The PDK used here is IHP SG13G2 with a modified .lib file: the timing, capacitance and power values were changed, while the .lef, .gds and wire RC files are unchanged. All results below are for the modified .lib, and differ from what the original PDK gives.

==> src/rtl/mem_arbiter.sv <==
// Single-port memory arbiter between dcache and icache: zero-latency grant
// with dcache priority, plus a tag-owner table that routes returning data.
module mem_arbiter #(
    parameter int unsigned ADDR_W = 16
) (
    input  logic              clock,
    input  logic              reset,
    input  logic [1:0]        Dmem_command,
    input  logic [ADDR_W-1:0] Dmem_addr,
    input  logic [1:0]        Dmem_size,
    input  logic [63:0]       Dmem_data,
    input  logic [1:0]        Imem_command,
    input  logic [ADDR_W-1:0] Imem_addr,
    output logic [3:0]        Dmem_response,
    output logic [3:0]        Dmem_tag,
    output logic [63:0]       Dmem_rdata,
    output logic [3:0]        Imem_response,
    output logic [3:0]        Imem_tag,
    output logic [63:0]       Imem_rdata,
    output logic [1:0]        proc2mem_command,
    output logic [ADDR_W-1:0] proc2mem_addr,
    output logic [1:0]        proc2mem_size,
    output logic [63:0]       proc2mem_data,
    input  logic [3:0]        mem2proc_response,
    input  logic [63:0]       mem2proc_data,
    input  logic [3:0]        mem2proc_tag,
    output logic [3:0]        d_outstanding,
    output logic [3:0]        i_outstanding,
    output logic              err_orphan,
    output logic              err_collision
);

    typedef enum logic [1:0] {
        BUS_NONE  = 2'd0,
        BUS_LOAD  = 2'd1,
        BUS_STORE = 2'd2
    } bus_cmd_e;

    typedef enum logic [1:0] {
        OWN_NONE   = 2'd0,
        OWN_ICACHE = 2'd1,
        OWN_DCACHE = 2'd2
    } owner_e;

    localparam logic [1:0] SIZE_DOUBLE = 2'd3;

    owner_e     owner_q [1:15];
    owner_e     owner_d [1:15];
    logic [3:0] d_out_q, d_out_d;
    logic [3:0] i_out_q, i_out_d;
    logic       orphan_q, orphan_d;
    logic       collision_q, collision_d;

    logic   d_gnt, i_gnt, alloc, d_inc, d_dec, i_inc, i_dec;
    owner_e ret_owner, alloc_owner, prev_owner;

    always_comb begin
        proc2mem_command = BUS_NONE;
        proc2mem_addr    = '0;
        proc2mem_size    = '0;
        proc2mem_data    = '0;
        Dmem_response    = '0;
        Imem_response    = '0;
        Dmem_tag         = '0;
        Dmem_rdata       = '0;
        Imem_tag         = '0;
        Imem_rdata       = '0;

        d_gnt = !reset && (Dmem_command != BUS_NONE);
        i_gnt = !reset && !d_gnt && (Imem_command != BUS_NONE);

        if (d_gnt) begin
            proc2mem_command = Dmem_command;
            proc2mem_addr    = Dmem_addr;
            proc2mem_size    = Dmem_size;
            proc2mem_data    = Dmem_data;
            Dmem_response    = mem2proc_response;
        end else if (i_gnt) begin
            proc2mem_command = Imem_command;
            proc2mem_addr    = Imem_addr;
            proc2mem_size    = SIZE_DOUBLE;
            Imem_response    = mem2proc_response;
        end

        ret_owner = OWN_NONE;
        if (mem2proc_tag != '0) ret_owner = owner_q[mem2proc_tag];

        if (!reset && ret_owner == OWN_DCACHE) begin
            Dmem_tag   = mem2proc_tag;
            Dmem_rdata = mem2proc_data;
        end
        if (!reset && ret_owner == OWN_ICACHE) begin
            Imem_tag   = mem2proc_tag;
            Imem_rdata = mem2proc_data;
        end

        alloc = (mem2proc_response != '0) &&
                ((d_gnt && Dmem_command == BUS_LOAD) ||
                 (i_gnt && Imem_command == BUS_LOAD));
        alloc_owner = d_gnt ? OWN_DCACHE : OWN_ICACHE;
        prev_owner  = OWN_NONE;
        if (alloc) prev_owner = owner_q[mem2proc_response];

        // Clear the returning entry first so a same-tag allocation overrides it.
        owner_d = owner_q;
        if (mem2proc_tag != '0) owner_d[mem2proc_tag] = OWN_NONE;
        if (alloc) owner_d[mem2proc_response] = alloc_owner;

        orphan_d    = (mem2proc_tag != '0) && (ret_owner == OWN_NONE);
        collision_d = alloc && (prev_owner != OWN_NONE) &&
                      (mem2proc_tag != mem2proc_response);

        d_inc = alloc && d_gnt;
        d_dec = (ret_owner == OWN_DCACHE);
        i_inc = alloc && i_gnt;
        i_dec = (ret_owner == OWN_ICACHE);

        d_out_d = d_out_q;
        if (d_inc && !d_dec && d_out_q != 4'hF) d_out_d = d_out_q + 4'd1;
        else if (d_dec && !d_inc && d_out_q != 4'h0) d_out_d = d_out_q - 4'd1;

        i_out_d = i_out_q;
        if (i_inc && !i_dec && i_out_q != 4'hF) i_out_d = i_out_q + 4'd1;
        else if (i_dec && !i_inc && i_out_q != 4'h0) i_out_d = i_out_q - 4'd1;
    end

    always_ff @(posedge clock) begin
        if (reset) begin
            for (int unsigned i = 1; i <= 15; i++) owner_q[i] <= OWN_NONE;
            d_out_q     <= '0;
            i_out_q     <= '0;
            orphan_q    <= 1'b0;
            collision_q <= 1'b0;
        end else begin
            owner_q     <= owner_d;
            d_out_q     <= d_out_d;
            i_out_q     <= i_out_d;
            orphan_q    <= orphan_d;
            collision_q <= collision_d;
        end
    end

    assign d_outstanding = d_out_q;
    assign i_outstanding = i_out_q;
    assign err_orphan    = orphan_q;
    assign err_collision = collision_q;

endmodule

==> config.mk <==
export PLATFORM = ihp-sg13g2
export DESIGN_NAME = mem_arbiter
export DESIGN_NICKNAME = d
export VERILOG_FILES = /design/src/rtl/mem_arbiter.sv
export SDC_FILE = /design/constraint.sdc
export NUM_CORES = 1
export LEC_CHECK = 0
export BUFFER_PORTS_ARGS = -buffer_cell sg13g2_buf_2
export CORE_MARGIN = 22
export CORE_UTILIZATION = 43
export DETAILED_ROUTE_END_ITERATION = 10
export LIB_FILES = /design/modified/sg13g2_stdcell_typ_1p20V_25C.lib
export PLACE_DENSITY = 0.84
export RECOVER_POWER = 25
export SYNTH_ARGS = -nofsm -noshare
export SYNTH_HDL_FRONTEND = slang
export SYNTH_SLANG_ARGS = --single-unit
==> constraint.sdc <==
create_clock -name clock -period 1.4 [get_ports clock]
set_input_delay 0.07 -clock clock [delete_from_list [all_inputs] [get_ports clock]]
set_output_delay 0.07 -clock clock [all_outputs]
set_load 0.02 [all_outputs]
==> ihp-sg13g2_excerpts/config.mk <==
# Some lines of ihp-sg13g2/config.mk
# The design's config.mk overrides what is set with ?=.
export DONT_USE_CELLS += \
sg13g2_lgcp_1 \
sg13g2_sighold \
sg13g2_slgcp_1 \
sg13g2_dfrbp_2
export CORE_MARGIN ?= 17.5
export PLACE_DENSITY ?= 0.65
export MIN_ROUTING_LAYER    ?= Metal2
export MAX_ROUTING_LAYER    ?= Metal5
==> ihp-sg13g2_excerpts/tech.lef <==
# Some lines of ihp-sg13g2/lef/sg13g2_tech.lef
LAYER Metal2
  TYPE ROUTING ;
  DIRECTION VERTICAL ;
  PITCH 0.48 ;
  WIDTH 0.20 ;
END Metal2
LAYER Metal3
  TYPE ROUTING ;
  DIRECTION HORIZONTAL ;
  PITCH 0.42 ;
  WIDTH 0.20 ;
END Metal3
LAYER Metal4
  TYPE ROUTING ;
  DIRECTION VERTICAL ;
  PITCH 0.48 ;
  WIDTH 0.20 ;
END Metal4
LAYER Metal5
  TYPE ROUTING ;
  DIRECTION HORIZONTAL ;
  PITCH 0.42 ;
  WIDTH 0.20 ;
END Metal5
# Some lines of ihp-sg13g2/lef/sg13g2_stdcell.lef
SITE CoreSite
  CLASS CORE ;
  SIZE 0.48 BY 3.78 ;
END CoreSite
==> ihp-sg13g2_excerpts/setRC.tcl <==
# Some lines of ihp-sg13g2/setRC.tcl
# kohm/um and pF/um, for estimates until the routed wires are extracted.
set_layer_rc -layer Metal2 -resistance 2.53519E-03 -capacitance 1.69121E-04
set_layer_rc -layer Metal3 -resistance 1.54329E-03 -capacitance 1.82832E-04
set_layer_rc -layer Metal4 -resistance 6.31424E-04 -capacitance 1.66454E-04
set_layer_rc -layer Metal5 -resistance 6.84051E-04 -capacitance 8.57431E-05
set_wire_rc -signal -resistance 2.07259E-03 -capacitance 1.73072E-04
set_wire_rc -clock -resistance 2.48603E-03 -capacitance 1.44812E-04
==> ihp-sg13g2_excerpts/modified/cells.lib <==
/* modified .lib: these are not the original PDK's values */
/* An excerpt, not the whole library; the values are the modified ones that the flow read. It holds,
   for a selection of cell families, the type with the most instances after synthesis (run 1). It
   also covers part of the worst setup path after synthesis (run 1). Delay tables are given for some
   arcs of that path, cut to the rows and columns near its slews and loads. Of an arc's conditions,
   only those that set its delay on the path are kept. Further tables are examples, with their first
   few index points only. Other cells, attributes and tables are omitted. */
/* /design/modified/sg13g2_stdcell_typ_1p20V_25C.lib (modified) */
library (sg13g2_stdcell_typ_1p20V_25C) {
  delay_model : table_lookup;
  capacitive_load_unit (1,pf);
  leakage_power_unit : "1pW";
  time_unit : "1ns";
  voltage_unit : "1V";
  nom_voltage : 1.2;
  power_lut_template (POWER_7x7ds1) {
    variable_1 : input_transition_time;
    variable_2 : total_output_net_capacitance;
  }
  lu_table_template (TIMING_DELAY_7x7ds1) {
    variable_1 : input_net_transition;
    variable_2 : total_output_net_capacitance;
  }
  power_lut_template (passive_POWER_7x1ds1) {
    variable_1 : input_transition_time;
  }
  cell (sg13g2_a21oi_1) {
    area : 9.072;
    cell_leakage_power : 116.767;
    pin (Y) {
      direction : "output";
      function : "!((A1*A2)+B1)";
    }
    pin (A1) {
      direction : "input";
      capacitance : 0.00370712;
      rise_capacitance : 0.00367268;
      fall_capacitance : 0.00374156;
    }
    pin (A2) {
      direction : "input";
      capacitance : 0.00375087;
      rise_capacitance : 0.00380786;
      fall_capacitance : 0.00369389;
    }
    pin (B1) {
      direction : "input";
      capacitance : 0.0035403;
      rise_capacitance : 0.00362702;
      fall_capacitance : 0.00345358;
    }
  }
  cell (sg13g2_a221oi_1) {
    area : 14.5152;
    pin (Y) {
      direction : "output";
      function : "!((A1*A2)+(B1*B2)+C1)";
      timing () {
        related_pin : "B1";
        timing_sense : negative_unate;
        timing_type : combinational;
        when : "(A1 * !A2 * B2 * !C1)";
        cell_rise (TIMING_DELAY_7x7ds1) {
          index_1 ("0.0186, 0.0966");
          index_2 ("0.001, 0.0234");
          values ( \
            "0.0706223, 0.219212", \
            "0.0903577, 0.241203" \
          );
        }
      }
    }
    pin (A1) {
      direction : "input";
      capacitance : 0.00364886;
      rise_capacitance : 0.00361774;
      fall_capacitance : 0.00367998;
    }
    pin (A2) {
      direction : "input";
      capacitance : 0.00369304;
      rise_capacitance : 0.00375243;
      fall_capacitance : 0.00363365;
    }
    pin (B1) {
      direction : "input";
      capacitance : 0.00359717;
      rise_capacitance : 0.00358694;
      fall_capacitance : 0.00360741;
    }
    pin (B2) {
      direction : "input";
      capacitance : 0.00371533;
      rise_capacitance : 0.00379486;
      fall_capacitance : 0.00363581;
    }
    pin (C1) {
      direction : "input";
      capacitance : 0.00351276;
      rise_capacitance : 0.00360805;
      fall_capacitance : 0.00341747;
    }
  }
  cell (sg13g2_and2_1) {
    area : 9.072;
    cell_leakage_power : 154.123;
    pin (X) {
      direction : "output";
      function : "(A*B)";
      timing () {
        related_pin : "A";
        timing_sense : positive_unate;
        timing_type : combinational;
        cell_rise (TIMING_DELAY_7x7ds1) {
          index_1 ("0.0186, 0.0966");
          index_2 ("0.001, 0.0234, 0.039");
          values ( \
            "0.0742532, 0.151292, 0.200239", \
            "0.110306, 0.188434, 0.237297" \
          );
        }
      }
      internal_power () {
        related_pin : "B";
        rise_power (POWER_7x7ds1) {
          index_1 ("0.0186, 0.0966, 0.174");
          index_2 ("0.001, 0.0234, 0.039");
          values ( \
            "0.00460884, 0.00484622, 0.00484761", \
            "0.00446344, 0.00467593, 0.00473275", \
            "0.00443695, 0.00461408, 0.00463458" \
          );
        }
      }
    }
    pin (A) {
      direction : "input";
      capacitance : 0.00211032;
      rise_capacitance : 0.00211183;
      fall_capacitance : 0.00210881;
    }
    pin (B) {
      direction : "input";
      capacitance : 0.00210498;
      rise_capacitance : 0.00214928;
      fall_capacitance : 0.00206067;
    }
  }
  cell (sg13g2_buf_1) {
    area : 7.2576;
    cell_leakage_power : 136.793;
    pin (X) {
      direction : "output";
      function : "A";
    }
    pin (A) {
      direction : "input";
      capacitance : 0.00190125;
      rise_capacitance : 0.00192589;
      fall_capacitance : 0.0018766;
    }
  }
  cell (sg13g2_buf_8) {
    area : 23.5872;
    pin (X) {
      direction : "output";
      function : "A";
      timing () {
        related_pin : "A";
        timing_sense : positive_unate;
        timing_type : combinational;
        cell_rise (TIMING_DELAY_7x7ds1) {
          index_1 ("0.0186, 0.0966, 0.174, 0.3294");
          index_2 ("0.001, 0.1872");
          values ( \
            "0.0346396, 0.0798008", \
            "0.0580807, 0.103971", \
            "0.0733311, 0.120439", \
            "0.0953833, 0.145258" \
          );
        }
      }
    }
    pin (A) {
      direction : "input";
      capacitance : 0.00719526;
      rise_capacitance : 0.00731543;
      fall_capacitance : 0.00707508;
    }
  }
  cell (sg13g2_dfrbpq_1) {
    area : 48.9888;
    cell_leakage_power : 500.306;
    pin (Q) {
      direction : "output";
      function : "IQ";
      timing () {
        related_pin : "CLK";
        timing_sense : non_unate;
        timing_type : rising_edge;
        cell_fall (TIMING_DELAY_7x7ds1) {
          index_1 ("0.0186, 0.0966, 0.174");
          index_2 ("0.001, 0.0234");
          values ( \
            "0.172799, 0.234212", \
            "0.214921, 0.276475", \
            "0.243238, 0.30476" \
          );
        }
      }
    }
    pin (CLK) {
      direction : "input";
      capacitance : 0.00243732;
      rise_capacitance : 0.00261303;
      fall_capacitance : 0.00223232;
      internal_power () {
        rise_power (passive_POWER_7x1ds1) {
          index_1 ("0.0186, 0.0966, 0.174");
          values ( \
            "0.00684902, 0.00660951, 0.00662588" \
          );
        }
      }
    }
    pin (D) {
      direction : "input";
      capacitance : 0.00124927;
      rise_capacitance : 0.00124039;
      fall_capacitance : 0.00125815;
    }
    pin (RESET_B) {
      direction : "input";
      capacitance : 0.00447626;
      rise_capacitance : 0.004485;
      fall_capacitance : 0.00446897;
    }
    ff (IQ,IQN) {
      clear : "RESET_B'";
      clocked_on : "CLK";
      next_state : "D";
    }
  }
  cell (sg13g2_inv_1) {
    area : 5.4432;
    cell_leakage_power : 100.175;
    pin (Y) {
      direction : "output";
      function : "!(A)";
      timing () {
        related_pin : "A";
        timing_sense : negative_unate;
        timing_type : combinational;
        cell_rise (TIMING_DELAY_7x7ds1) {
          index_1 ("0.0186, 0.0966");
          index_2 ("0.001, 0.0234");
          values ( \
            "0.0131614, 0.054334", \
            "0.0254934, 0.0815226" \
          );
        }
      }
    }
    pin (A) {
      direction : "input";
      capacitance : 0.00301082;
      rise_capacitance : 0.00306516;
      fall_capacitance : 0.0029565;
    }
  }
  cell (sg13g2_mux2_1) {
    area : 18.144;
    cell_leakage_power : 354.728;
    pin (X) {
      direction : "output";
      function : "(!S*A0)+(S*A1)";
      internal_power () {
        related_pin : "S";
        rise_power (POWER_7x7ds1) {
          index_1 ("0.0186, 0.0966, 0.174");
          index_2 ("0.001, 0.0234");
          values ( \
            "0.00580913, 0.00605272", \
            "0.00575068, 0.00598191", \
            "0.00573071, 0.00591663" \
          );
        }
      }
    }
    pin (A0) {
      direction : "input";
      capacitance : 0.00322544;
      rise_capacitance : 0.00327469;
      fall_capacitance : 0.00317617;
    }
    pin (A1) {
      direction : "input";
      capacitance : 0.00334615;
      rise_capacitance : 0.0033952;
      fall_capacitance : 0.00329709;
    }
    pin (S) {
      direction : "input";
      capacitance : 0.00585836;
      rise_capacitance : 0.00591204;
      fall_capacitance : 0.00580467;
    }
  }
  cell (sg13g2_mux2_2) {
    area : 19.9584;
    pin (X) {
      direction : "output";
      function : "(!S*A0)+(S*A1)";
      timing () {
        related_pin : "S";
        timing_sense : negative_unate;
        timing_type : combinational;
        when : "(A0 * !A1)";
        cell_rise (TIMING_DELAY_7x7ds1) {
          index_1 ("0.0186, 0.0966");
          index_2 ("0.001, 0.0468, 0.078");
          values ( \
            "0.109732, 0.176546, 0.214453", \
            "0.138489, 0.205357, 0.243304" \
          );
        }
      }
    }
    pin (A0) {
      direction : "input";
      capacitance : 0.00321561;
      rise_capacitance : 0.0032614;
      fall_capacitance : 0.00316982;
    }
    pin (A1) {
      direction : "input";
      capacitance : 0.00333531;
      rise_capacitance : 0.00338126;
      fall_capacitance : 0.00328937;
    }
    pin (S) {
      direction : "input";
      capacitance : 0.00584893;
      rise_capacitance : 0.00590278;
      fall_capacitance : 0.00579507;
    }
  }
  cell (sg13g2_nand2_1) {
    area : 7.2576;
    cell_leakage_power : 93.4324;
    pin (Y) {
      direction : "output";
      function : "!(A*B)";
    }
    pin (A) {
      direction : "input";
      capacitance : 0.00277049;
      rise_capacitance : 0.00281053;
      fall_capacitance : 0.00273045;
    }
    pin (B) {
      direction : "input";
      capacitance : 0.002859;
      rise_capacitance : 0.00297219;
      fall_capacitance : 0.00274579;
    }
  }
  cell (sg13g2_nand4_1) {
    area : 10.8864;
    pin (Y) {
      direction : "output";
      function : "!(A*B*C*D)";
      timing () {
        related_pin : "C";
        timing_sense : negative_unate;
        timing_type : combinational;
        cell_fall (TIMING_DELAY_7x7ds1) {
          index_1 ("0.0186, 0.0966, 0.174");
          index_2 ("0.001, 0.0234");
          values ( \
            "0.0815654, 0.264827", \
            "0.107985, 0.295715", \
            "0.126446, 0.322565" \
          );
        }
      }
    }
    pin (A) {
      direction : "input";
      capacitance : 0.00275619;
      rise_capacitance : 0.00278637;
      fall_capacitance : 0.002726;
    }
    pin (B) {
      direction : "input";
      capacitance : 0.00288993;
      rise_capacitance : 0.0029827;
      fall_capacitance : 0.00279714;
    }
    pin (C) {
      direction : "input";
      capacitance : 0.00290791;
      rise_capacitance : 0.00301288;
      fall_capacitance : 0.00280293;
    }
    pin (D) {
      direction : "input";
      capacitance : 0.00287937;
      rise_capacitance : 0.00299642;
      fall_capacitance : 0.00276232;
    }
  }
  cell (sg13g2_nor2_1) {
    area : 7.2576;
    cell_leakage_power : 93.7036;
    pin (Y) {
      direction : "output";
      function : "!(A+B)";
      timing () {
        related_pin : "A";
        timing_sense : negative_unate;
        timing_type : combinational;
        cell_rise (TIMING_DELAY_7x7ds1) {
          index_1 ("0.0186, 0.0966");
          index_2 ("0.001, 0.0234");
          values ( \
            "0.0285246, 0.117584", \
            "0.0446152, 0.138747" \
          );
        }
      }
    }
    pin (A) {
      direction : "input";
      capacitance : 0.00319271;
      rise_capacitance : 0.00316279;
      fall_capacitance : 0.00322264;
    }
    pin (B) {
      direction : "input";
      capacitance : 0.00306501;
      rise_capacitance : 0.00314241;
      fall_capacitance : 0.00298761;
    }
  }
  cell (sg13g2_o21ai_1) {
    area : 9.072;
    cell_leakage_power : 107.644;
    pin (Y) {
      direction : "output";
      function : "!((A1+A2)*B1)";
      timing () {
        related_pin : "B1";
        timing_sense : negative_unate;
        timing_type : combinational;
        when : "(!A1 * A2)";
        cell_rise (TIMING_DELAY_7x7ds1) {
          index_1 ("0.0186, 0.0966");
          index_2 ("0.001, 0.0234, 0.039");
          values ( \
            "0.0204448, 0.0810131, 0.121798", \
            "0.0389938, 0.11486, 0.156531" \
          );
        }
      }
    }
    pin (A1) {
      direction : "input";
      capacitance : 0.00354013;
      rise_capacitance : 0.00363739;
      fall_capacitance : 0.00344287;
    }
    pin (A2) {
      direction : "input";
      capacitance : 0.00350763;
      rise_capacitance : 0.00370392;
      fall_capacitance : 0.00331134;
    }
    pin (B1) {
      direction : "input";
      capacitance : 0.00337011;
      rise_capacitance : 0.0034646;
      fall_capacitance : 0.00327562;
    }
  }
  cell (sg13g2_or2_1) {
    area : 9.072;
    cell_leakage_power : 112.597;
    pin (X) {
      direction : "output";
      function : "(A+B)";
      timing () {
        related_pin : "A";
        timing_sense : positive_unate;
        timing_type : combinational;
        cell_rise (TIMING_DELAY_7x7ds1) {
          index_1 ("0.0186, 0.0966");
          index_2 ("0.001, 0.0234");
          values ( \
            "0.055803, 0.121118", \
            "0.0925951, 0.158428" \
          );
        }
      }
    }
    pin (A) {
      direction : "input";
      capacitance : 0.00264156;
      rise_capacitance : 0.00263145;
      fall_capacitance : 0.00265166;
    }
    pin (B) {
      direction : "input";
      capacitance : 0.00245792;
      rise_capacitance : 0.00251339;
      fall_capacitance : 0.00240244;
    }
  }
  cell (sg13g2_tiehi) {
    area : 7.2576;
    cell_leakage_power : 82.4539;
    pin (L_HI) {
      direction : "output";
      function : "1";
    }
  }
  cell (sg13g2_xor2_1) {
    area : 14.5152;
    cell_leakage_power : 251.351;
    pin (X) {
      direction : "output";
      function : "(A^B)";
      timing () {
        related_pin : "A";
        timing_sense : non_unate;
        timing_type : combinational;
        cell_rise (TIMING_DELAY_7x7ds1) {
          index_1 ("0.0186, 0.0966");
          index_2 ("0.001, 0.0234");
          values ( \
            "0.0575517, 0.186854", \
            "0.0855928, 0.219292" \
          );
        }
      }
    }
    pin (A) {
      direction : "input";
      capacitance : 0.00471112;
      rise_capacitance : 0.00476719;
      fall_capacitance : 0.00465504;
    }
    pin (B) {
      direction : "input";
      capacitance : 0.0042112;
      rise_capacitance : 0.00427775;
      fall_capacitance : 0.00414465;
    }
  }
}
Results with the modified .lib:
Cells and area after synthesis (run 1), for the excerpt's cell types
Cells by type
  and2_1: number 215, total area 1950.5 um^2
  nor2_1: number 48, total area 348.4 um^2
  buf_1: number 43, total area 312.1 um^2
  o21ai_1: number 41, total area 372.0 um^2
  dfrbpq_1: number 40, total area 1959.6 um^2
  mux2_1: number 34, total area 616.9 um^2
  nand2_1: number 30, total area 217.7 um^2
  a21oi_1: number 26, total area 235.9 um^2
  inv_1: number 22, total area 119.8 um^2
  or2_1: number 9, total area 81.6 um^2
  buf_8: number 6, total area 141.5 um^2
  a221oi_1: number 4, total area 58.1 um^2
  xor2_1: number 4, total area 58.1 um^2
  nand4_1: number 4, total area 43.5 um^2
  mux2_2: number 1, total area 20.0 um^2
  tiehi: number 1, total area 7.3 um^2
  other types (19): number 106, total area 1338.4 um^2
  total: number 634, total area 7881.1 um^2

Worst setup path after synthesis (run 1), arc by arc
Ideal clock, no wire load.
Start of the path
  path type: reg2reg
  launch clock arrival: 0.0000 ns
Arcs
  dfrbpq_1: pins CLK -> Q, edge in and out rise -> fall, input slew 0.0000 ns, load 0.0098 pF, cell delay 0.1869 ns, arrival at the output 0.1869 ns
  mux2_1: pins A1 -> X, edge in and out fall -> fall, input slew 0.0445 ns, load 0.0032 pF, cell delay 0.0989 ns, arrival at the output 0.2858 ns
  mux4_1: pins A3 -> X, edge in and out fall -> fall, input slew 0.0314 ns, load 0.0036 pF, cell delay 0.1600 ns, arrival at the output 0.4458 ns
  a221oi_1: pins B1 -> Y, edge in and out fall -> rise, input slew 0.0348 ns, load 0.0073 pF, cell delay 0.1168 ns, arrival at the output 0.5626 ns
  buf_8: pins A -> X, edge in and out rise -> rise, input slew 0.1193 ns, load 0.0397 pF, cell delay 0.0722 ns, arrival at the output 0.6347 ns
  nand2_2: pins A -> Y, edge in and out rise -> fall, input slew 0.0231 ns, load 0.0174 pF, cell delay 0.0676 ns, arrival at the output 0.7023 ns
  mux2_2: pins S -> X, edge in and out fall -> rise, input slew 0.0654 ns, load 0.0145 pF, cell delay 0.1468 ns, arrival at the output 0.8490 ns
  nand4_1: pins C -> Y, edge in and out rise -> fall, input slew 0.0438 ns, load 0.0033 pF, cell delay 0.1089 ns, arrival at the output 0.9579 ns
  o21ai_1: pins B1 -> Y, edge in and out fall -> rise, input slew 0.0816 ns, load 0.0012 pF, cell delay 0.0362 ns, arrival at the output 0.9941 ns
At the end point
  arrival time: 0.9941 ns
  required time: 1.2625 ns
  path slack: 0.2684 ns

Results with the modified .lib:
==> results.py, run 1 <==
metrics = {
    "power": {
        "p_int_mw": 1.34,
        "ir_drop_uv": 5900,
        "switching_share_pct": 31.7,
        "p_seq_share_pct": 49.8,
        "switching_power_mw": 0.624,
        "clkPwrFrac_pct": 19.8,
        "finalPower_mw": 1.97,
        "p_per_area_nw_per_um2": 165,
        "combPwrFrac_pct": 30.4,
        "leakage_nw": 581,
    },
    "worst_setup_path": {
        "cp.arrival_ns": 1.27,
        "cp-start-kind": "flip-flop",
        "slowest_stage": "dfrbpq_2",
        "critical_path_class": "flip-flop to primary output",
        "crit_top_cell": "buf_2",
        "critPathCaptureType": "primary output",
        "crit_path_cell_trace": "mux2_1 > mux4_1 > a221oi_1 > buf_2 > nand2_2 > nor2_2 > buf_4 > buf_2 > and2_1 > buf_2",
        "max_stage_delay_ns": 0.21,
        "critical_path_required_ns": 1.33,
        "cpLargestDelayFamily": "multiplexers",
        "cp_max_fo": 7,
        "critPathBufInv": 4,
    },
    "cts": {
        "clock-sinks": 40,
        "htree_levels": 3,
        "clk_pin_slew_worst_paths_ns": 0.02,
        "root_buffer": "buf_4",
        "cts_buffers": 9,
        "clock_latency_ns": 0.13,
        "cts_buffer_depth": 2,
        "tritoncts": "built",
        "hold_buffers": 0,
    },
    "global_routing": {
        "grt_pass1_vias": 5577,
        "grt-ovfl-total": 0,
        "grt_max_degree": 9,
        "grt_pass1_wl_um": 44700,
        "antenna_found_initial": 0,
        "gr-usage-all-layers_pct": 12.9,
    },
    "synth": {
        "synth_top_area_share_pct": 24.9,
        "synth_flop_cell": "dfrbpq_1",
        "synth_seq_cells": 40,
        "synth_area_um2": 7880,
        "synth_area_per_cell_um2": 12.4,
        "yosys_warnings": 1,
        "synth_cells": 634,
        "yosysTopAreaCell": "dfrbpq_1",
        "ys_seq_area_share_pct": 24.9,
        "yosysUniqueCellTypes": 35,
        "synthTopCellsByArea": "dfrbpq_1, and2_1, mux2_1",
    },
    "die": {
        "num_rows": 35,
        "die_area_um2": 32200,
        "io_pins": 414,
        "fp.dieH_um": 179,
        "die_x_um": 179,
        "tap_cells": 0,
        "coreArea_um2": 17800,
        "start_util_pct": 44.2,
    },
    "timing": {
        "hold_viol": 0,
        "worst_pin_slew_ns": 0.303,
        "setup_viol": 0,
        "setup_slack_ns": 0.0597,
        "drv_fanout": 0,
        "maxSlewHeadroom_pct": 87.9,
        "fin_crit_ns": 1.34,
        "timing.hold.ws_ns": 0.0953,
        "fmax_ghz": 0.746,
        "fin_crit_sh_pct": 95.7,
        "clock_skew_ns": 0.00447,
        "drv_slew": 0,
    },
    "final_layout": {
        "final_common_cell": "buf_2",
        "finish.cell_count_without_fillers": 1115,
        "final_cell_mix": "buf_2, and2_1, buf_1, nor2_1, o21ai_1",
        "final_core_util_pct": 66.8,
        "fillCellCount": 1019,
        "area_delta_synth_final_pct": 51.3,
        "fin_nets": 1293,
        "layout-drive-gt1-share_pct": 35.0,
        "num_antenna_cells": 0,
    },
    "placement": {
        "place_ws_ns": 0.0540,
        "placedCellCount": 1099,
        "gp_congestion": 0.654,
        "dp_hpwl_um": 29300,
        "io_buffer_count": 413,
    },
    "route": {
        "via_per_inst": 5.39,
        "drtIter0Drc": 380,
        "ant_nets": 0,
        "wire_per_inst_um": 29.5,
        "drcViolationCount": 0,
        "dr.pass1.iters": 5,
        "drt-total-wl_um": 32900,
        "vias": 6010,
    },
    "outcome": {
        "status": "finished clean",
    },
    "hold_path": {
        "min-delay-path-class": "input port to flip-flop",
    },
    "flow_run": {
        "maxCapViolCount": 0,
    },
}
per-stage QoR:
step / instance area, µm² / setup TNS [ns]
3_5_place_dp: 11800 / 0
2_1_floorplan: 8160 / 0
3_3_place_gp: 11800 / 0
6_report: 11900 / 0
4_1_cts: 12000 / 0
5_1_grt: 11900 / -0.152
cell usage after synthesis (all sizes together), types with 3 or more instances:
library cell  count
nor2b             9
a22oi            17
nor4              3
buf              63
nor2             50
mux2             35
nand2b           10
inv              22
o21ai            41
dfrbpq           40
nand2            31
xor2              4
nor3             11
nand4             4
or2               9
mux4              5
a21oi            26
a21o              4
nand3             7
nand3b           15
a221oi            4
and2            215
cell type report:
cell class	count	area (µm²)	share of cell area, %
tie cells	40	290	2.43
clock buffers	9	131	1.10
multi-input cells	508	5140	43.1
repair buffers	496	4280	35.9
flip-flops and latches	40	1970	16.5
inverters	22	120	1.00
registers in the layout (all words and copies together) (netlist names):
name and count:
owner_q 30, d_outstanding 4, i_outstanding 4, err_collision 1, err_orphan 1
path summary, 6_finish.rpt:
| check | startpoint | slack [ns] | end | depth (start not counted) |
|---|---|---|---|---|
| max reg2reg | owner_q[24]$_SDFF_PP0_ | 0.08 | i_outstanding[2]$_SDFFE_PP0P_ | 11 |
| min | reset | 0.1 | i_outstanding[3]$_SDFFE_PP0P_ | 2 |
| max | owner_q[24]$_SDFF_PP0_ | 0.06 | Dmem_rdata[54] | 10 |
| min reg2reg | owner_q[28]$_SDFF_PP0_ | 0.34 | owner_q[28]$_SDFF_PP0_ | 2 |
repair_timing:
item | in CTS | in global routing
setup buffers | 2 | 6
pin swaps | 2 | 4
gates cloned | 0 | 0
endpoints found under the setup margin | 44 | 115
resized for setup | 2 | 13
cell families (layout without fill, tap and decap cells):
group / Yosys count / count (layout) / share of synthesized area [%]
XOR/XNOR: 6 / 6 / 1.11
AO/OA/AOI/OAI: 92 / 92 / 11.4
AND/OR/NAND/NOR: 370 / 370 / 42.1
buffers and inverters: 85 / 527 / 9.88
flip-flops: 40 / 40 / 24.9
other: 1 / 40 / 0.0921
multiplexers: 40 / 40 / 10.5
metal layers:
metal	wire length [µm]	GRT usage [%]	vias up	part of all wire [%]
Metal1	-	-	3018	-
Metal2	18200	34.4	2798	55
Metal3	13400	18.5	188	41
Metal4	1250	0.302	6	3.8
Metal5	117	0.245	-	0.36
power groups by stage:
stage                     clock, mW  combinational (mW)  sequential (mW)
after CTS                     0.403               0.601            0.978
final                         0.390               0.598            0.978
after floorplan                   0               0.316            0.985
after global placement            0               0.588            0.984
after detailed placement          0               0.599            0.985
after global routing          0.442               0.649            0.979
Power figures use the tool's default switching activity.
==> run 2, diff against run 1 <==
--- a/config.mk
+++ b/config.mk
@@ -10,7 +10,7 @@
 export CORE_UTILIZATION = 43
 export DETAILED_ROUTE_END_ITERATION = 10
 export LIB_FILES = /design/modified/sg13g2_stdcell_typ_1p20V_25C.lib
-export PLACE_DENSITY = 0.84
+export PLACE_DENSITY_LB_ADDON = 0.25
 export RECOVER_POWER = 25
 export SYNTH_ARGS = -nofsm -noshare
 export SYNTH_HDL_FRONTEND = slang
Results with the modified .lib:
==> run 2 against run 1 <==
- global-route usage fell by 0.31 points
- combinational power fell by 0.8%
- core utilization rose by 0.29 points
- routed wire length fell by 2.0%
- largest cell class unchanged
==> results.py, run 2 (same netlist as run 1, synthesis figures left out) <==
metrics = {
    "outcome": {
        "status": "finished clean",
    },
    "cts": {
        "cts_buffers": 9,
        "clk_pin_slew_worst_paths_ns": 0.03,
        "hold_buffers": 0,
        "htree_levels": 3,
        "clock_latency_ns": 0.13,
        "root_buffer": "buf_4",
        "clock-sinks": 40,
        "cts_buffer_depth": 2,
        "tritoncts": "built",
    },
    "power": {
        "clkPwrFrac_pct": 19.9,
        "p_int_mw": 1.35,
        "ir_drop_uv": 3990,
        "combPwrFrac_pct": 30.2,
        "finalPower_mw": 1.96,
        "switching_power_mw": 0.616,
        "p_seq_share_pct": 49.9,
        "leakage_nw": 573,
        "p_per_area_nw_per_um2": 164,
        "switching_share_pct": 31.4,
    },
    "worst_setup_path": {
        "cp-start-kind": "flip-flop",
        "timing.rr.end": "i_outstanding[0]$_SDFFE_PP0P_",
        "regToRegSetupSlack_ns": 0.16,
        "critPathCaptureType": "primary output",
        "cp.arrival_ns": 1.26,
        "r2r-start": "owner_q[7]$_SDFF_PP0_",
        "cp_max_fo": 8,
        "rr_worst_depth": 8,
        "critical_path_required_ns": 1.33,
        "critical_path_class": "flip-flop to primary output",
    },
    "timing": {
        "timing.hold.ws_ns": 0.0978,
        "setup_slack_ns": 0.0715,
        "maxSlewHeadroom_pct": 88.9,
        "drv_slew": 0,
        "fmax_ghz": 0.753,
        "rsz0062_at_grt": "yes",
        "hold_viol": 0,
        "fin_crit_ns": 1.33,
        "worst_pin_slew_ns": 0.279,
        "fin_crit_sh_pct": 94.9,
        "drv_fanout": 0,
        "clock_skew_ns": 0.00251,
        "setup_viol": 0,
    },
    "final_layout": {
        "fin_nets": 1285,
        "finish.cell_count_without_fillers": 1107,
        "layout-drive-gt1-share_pct": 39.0,
        "fillCellCount": 1020,
        "largest_reg_flops": 30,
        "final_cell_mix": "buf_2, and2_1, buf_1, nor2_1, o21ai_1",
        "largest-register": "owner_q",
        "area_delta_synth_final_pct": 52.0,
        "final_common_cell": "buf_2",
        "num_antenna_cells": 0,
    },
    "route": {
        "ant_nets": 0,
        "dr.pass1.iters": 5,
        "wire_per_inst_um": 29.2,
        "vias": 5931,
        "drt-total-wl_um": 32300,
        "drtIter0Drc": 323,
        "via_per_inst": 5.36,
        "drcViolationCount": 0,
    },
    "placement": {
        "io_buffer_count": 413,
        "gp_congestion": 0.672,
        "placedCellCount": 1092,
        "dp_hpwl_um": 28500,
        "place_ws_ns": 0.0674,
    },
    "global_routing": {
        "grt_use_metal3_pct": 18.8,
        "gr-usage-all-layers_pct": 12.6,
        "use_metal4_pct": 0.345,
        "grt_pass1_wl_um": 43900,
        "antenna_found_initial": 0,
        "grt_busiest_layer": "Metal2",
        "grt-ovfl-total": 0,
        "grt_max_degree": 9,
        "grt_pass1_vias": 5696,
        "grt_use_metal2_pct": 32.9,
    },
    "die": {
        "tap_cells": 0,
        "start_util_pct": 44.2,
        "die_x_um": 179,
        "num_rows": 35,
        "io_pins": 414,
        "coreArea_um2": 17800,
        "die_area_um2": 32200,
        "fp.dieH_um": 179,
    },
    "flow_run": {
        "maxCapViolCount": 0,
    },
    "hold_path": {
        "min_from": "reset",
        "hold_end": "owner_q[20]$_SDFF_PP0_",
        "hold_depth": 2,
        "min-delay-path-class": "input port to flip-flop",
    },
}
==> run 2: cell count changes in the layout (fill, tap and decap cells not counted), sizes merged <==
cell and delta:
buf -8
==> run 2: what timing repair did <==
item                       CTS  global route
resized for setup            2            38
setup endpoints to repair   32           106
setup buffers                1             5
pin swaps                    1             5
==> run 2: worst max path at each step <==
| stage | startpoint | to | cells past startpoint |
|---|---|---|---|
| finish | owner_q[24]$_SDFF_PP0_ | Dmem_rdata[26] | 9 |
| global route | owner_q[28]$_SDFF_PP0_ | Dmem_rdata[58] | 9 |
| CTS | owner_q[17]$_SDFF_PP0_ | Imem_rdata[22] | 9 |
| detailed placement | mem2proc_tag[1] | Imem_rdata[57] | 11 |
| global placement | mem2proc_tag[1] | i_outstanding[0]$_SDFFE_PP0P_ | 10 |
| floorplan | owner_q[24]$_SDFF_PP0_ | d_outstanding[2]$_SDFFE_PP0P_ | 8 |
==> run 2: final cells by class <==
| cell class | instances | area [µm²] | share of cell area (%) |
|---|---|---|---|
| sequential | 40 | 1990 | 16.6 |
| clock buffer | 9 | 131 | 1.09 |
| tie | 40 | 290 | 2.42 |
| inverter | 22 | 120 | 1.00 |
| timing repair buffer | 488 | 4300 | 35.9 |
| multi-input combinational | 508 | 5140 | 42.9 |
==> run 2: power groups by stage <==
stage / clock [mW] / sequential (mW) / combinational, mW
after floorplan: 0 / 0.985 / 0.316
after global placement: 0 / 0.984 / 0.585
after detailed placement: 0 / 0.984 / 0.592
after CTS: 0.411 / 0.977 / 0.594
after global routing: 0.453 / 0.979 / 0.646
final: 0.390 / 0.979 / 0.593
==> run 2: critical path, stage by stage, from the launching register on <==
cell,delay (ns)
dfrbpq_2,0.21
mux2_1,0.10
mux4_1,0.17
a221oi_1,0.14
nand2_2,0.09
nor2_2,0.10
buf_2,0.08
buf_2,0.08
and2_1,0.10
buf_2,0.06
==> run 2: metal layers <==
metal,share of wire (%),wire [µm]
Metal2,54,17500
Metal3,42,13400
Metal4,3.9,1280
Metal5,0.24,77
==> run 2: per-stage QoR <==
| stage | TNS [ns] | instance area [µm²] | util, % |
|---|---|---|---|
| after floorplan | 0 | 8160 | - |
| after global placement | 0 | 11800 | 65.9 |
| after detailed placement | 0 | 11800 | 65.9 |
| after CTS | 0 | 11900 | 66.7 |
| after global routing | -0.104 | 12000 | 67.1 |
| final | 0 | 12000 | 67.1 |
==> run 3, diff against run 2 <==
--- a/config.mk
+++ b/config.mk
@@ -6,6 +6,7 @@
 export NUM_CORES = 1
 export LEC_CHECK = 0
 export BUFFER_PORTS_ARGS = -buffer_cell sg13g2_buf_2
+export CORE_ASPECT_RATIO = 0.7
 export CORE_MARGIN = 22
 export CORE_UTILIZATION = 43
 export DETAILED_ROUTE_END_ITERATION = 10
Results with the modified .lib:
==> run 3 against run 2 <==
- register-to-register slack got worse by 0.15 ns
- maximum frequency shrank 4.1%
- clock-buffer cell count did not move
- via count grew 0.35%
- sequential cell count did not move
- sequential power about the same
- non-clock buffer count grew 16
- die area is 0.59% higher
- first-iteration DRC count decreased by 27%
- cell count rose by 1.4%
- largest power group unchanged
==> results.py, run 3 (same netlist as run 1, synthesis figures left out) <==
metrics = {
    "timing": {
        "setup_viol": 0,
        "drv_fanout": 0,
        "fin_crit_sh_pct": 98.9,
        "fin_crit_ns": 1.39,
        "fmax_ghz": 0.722,
        "worst_pin_slew_ns": 0.285,
        "maxSlewHeadroom_pct": 88.6,
        "drv_slew": 0,
        "clock_skew_ns": 0.00327,
        "hold_viol": 0,
    },
    "die": {
        "tap_cells": 0,
        "io_pins": 414,
        "start_util_pct": 44.6,
        "die_x_um": 206,
        "coreArea_um2": 17700,
        "num_rows": 29,
        "fp.dieH_um": 157,
        "die_area_um2": 32400,
    },
    "worst_setup_path": {
        "slowest_stage": "dfrbpq_1",
        "cp_max_fo": 8,
        "max_stage_delay_ns": 0.22,
        "critical_path_required_ns": 1.33,
        "critical_path_class": "flip-flop to primary output",
        "cp-start-kind": "flip-flop",
        "cp.arrival_ns": 1.32,
        "regToRegSetupSlack_ns": 0.01,
        "critPathCaptureType": "primary output",
        "crit_path_cell_trace": "mux2_1 > mux4_1 > a221oi_1 > buf_2 > nand2_2 > nor2_2 > buf_1 > buf_1 > and2_1 > buf_2",
        "rr_worst_depth": 10,
    },
    "route": {
        "drcViolationCount": 0,
        "ant_nets": 0,
        "dr.pass1.iters": 4,
        "via_per_inst": 5.30,
        "wire_per_inst_um": 29.8,
        "vias": 5952,
        "drt-total-wl_um": 33500,
        "drtIter0Drc": 235,
    },
    "final_layout": {
        "largest_reg_flops": 30,
        "final_core_util_pct": 68.1,
        "finish.cell_count_without_fillers": 1123,
        "fin_nets": 1301,
        "fillCellCount": 994,
        "largest-register": "owner_q",
        "num_antenna_cells": 0,
        "area_delta_synth_final_pct": 52.7,
        "layout-drive-gt1-share_pct": 33.5,
        "final_cell_mix": "buf_2, and2_1, buf_1, nor2_1, o21ai_1",
        "final_common_cell": "buf_2",
    },
    "global_routing": {
        "antenna_found_initial": 0,
        "grt_pass1_vias": 5948,
        "grt_max_degree": 9,
        "gr-usage-all-layers_pct": 13.0,
        "grt-ovfl-total": 0,
        "grt_pass1_wl_um": 46200,
    },
    "hold_path": {
        "hold_depth": 2,
        "min-delay-path-class": "input port to flip-flop",
    },
    "cts": {
        "tritoncts": "built",
        "cts_buffer_depth": 2,
        "cts_buffers": 9,
        "hold_buffers": 0,
        "clock_latency_ns": 0.10,
        "clock-sinks": 40,
        "clk_pin_slew_worst_paths_ns": 0.02,
        "htree_levels": 3,
        "root_buffer": "buf_8",
    },
    "power": {
        "ir_drop_uv": 4840,
        "leakage_nw": 557,
        "p_int_mw": 1.50,
        "switching_power_mw": 0.667,
        "combPwrFrac_pct": 27.6,
        "clkPwrFrac_pct": 27.2,
        "p_seq_share_pct": 45.2,
        "p_per_area_nw_per_um2": 180,
        "switching_share_pct": 30.8,
    },
    "flow_run": {
        "maxCapViolCount": 0,
    },
    "placement": {
        "io_buffer_count": 413,
        "gp_congestion": 0.730,
        "dp_hpwl_um": 29800,
        "placedCellCount": 1103,
    },
    "outcome": {
        "status": "finished clean",
    },
}
-- run 3: cell types whose count changed in the layout (fill, tap and decap cells not counted) --
cell,previous run,this run
buf_2,394,357
buf_1,90,147
dfrbpq_1,21,36
dfrbpq_2,19,4
buf_8,2,9
buf_4,11,0
-- run 3: cell type report --
| cell class | instances | area, µm² | area share [%] |
|---|---|---|---|
| multi-input combinational | 508 | 5140 | 42.7 |
| timing repair buffer | 504 | 4310 | 35.8 |
| sequential | 40 | 1970 | 16.3 |
| tie | 40 | 290 | 2.41 |
| clock buffer | 9 | 212 | 1.76 |
| inverter | 22 | 120 | 0.995 |
-- run 3: power groups by stage --
stage               clock [mW]  sequential, mW  combinational, mW
floorplan                    0           0.985              0.316
global placement             0           0.984              0.591
detailed placement           0           0.985              0.600
CTS                      0.604           0.980              0.602
global route             0.650           0.981              0.647
finish                   0.590           0.980              0.598
-- run 3: path summary, 6_finish.rpt --
| path | from | endpoint |
|---|---|---|
| hold / removal | reset | i_outstanding[0]$_SDFFE_PP0P_ |
| setup reg to reg | owner_q[10]$_SDFF_PP0_ | d_outstanding[2]$_SDFFE_PP0P_ |
| setup / recovery | owner_q[10]$_SDFF_PP0_ | Dmem_rdata[8] |
| hold reg to reg | owner_q[26]$_SDFF_PP0_ | owner_q[26]$_SDFF_PP0_ |
-- run 3: per-stage QoR --
stage / hold slack, ns / area, µm² / setup slack [ns] / power [mW] / setup TNS, ns
after CTS: 0.0937 / 12100 / 0.0118 / 2.19 / 0
final: 0.140 / 12000 / 0.0149 / 2.17 / 0
after global routing: 0.130 / 12000 / -0.0500 / 2.28 / -1.24
after global placement: 0.197 / 11800 / 0.0817 / 1.58 / 0
after floorplan: 0.208 / 8160 / 0.268 / 1.30 / 0
after detailed placement: 0.202 / 11800 / 0.0649 / 1.58 / 0
-- run 3: layer usage --
metal / vias up / wire length (µm) / global-route usage (%)
Metal1: 3030 / - / -
Metal2: 2808 / 15000 / 27.6
Metal3: 111 / 17700 / 24.4
Metal4: 3 / 727 / 0.338
Metal5: - / 29 / 0
-- run 3: critical path: cells and delay by family, from the launching register on --
family / cells / cell delay (ns)
multiplexers: 2 / 0.30
flip-flops: 1 / 0.22
AND/OR/NAND/NOR: 3 / 0.28
AO/OA/AOI/OAI: 1 / 0.12
buffers and inverters: 4 / 0.30
-- run 3: what timing repair did --
item | in CTS | in global routing
endpoints found under the setup margin | 40 | 92
setup buffers | 1 | 10
gates resized for setup | 1 | 7
pin swaps | 1 | 3
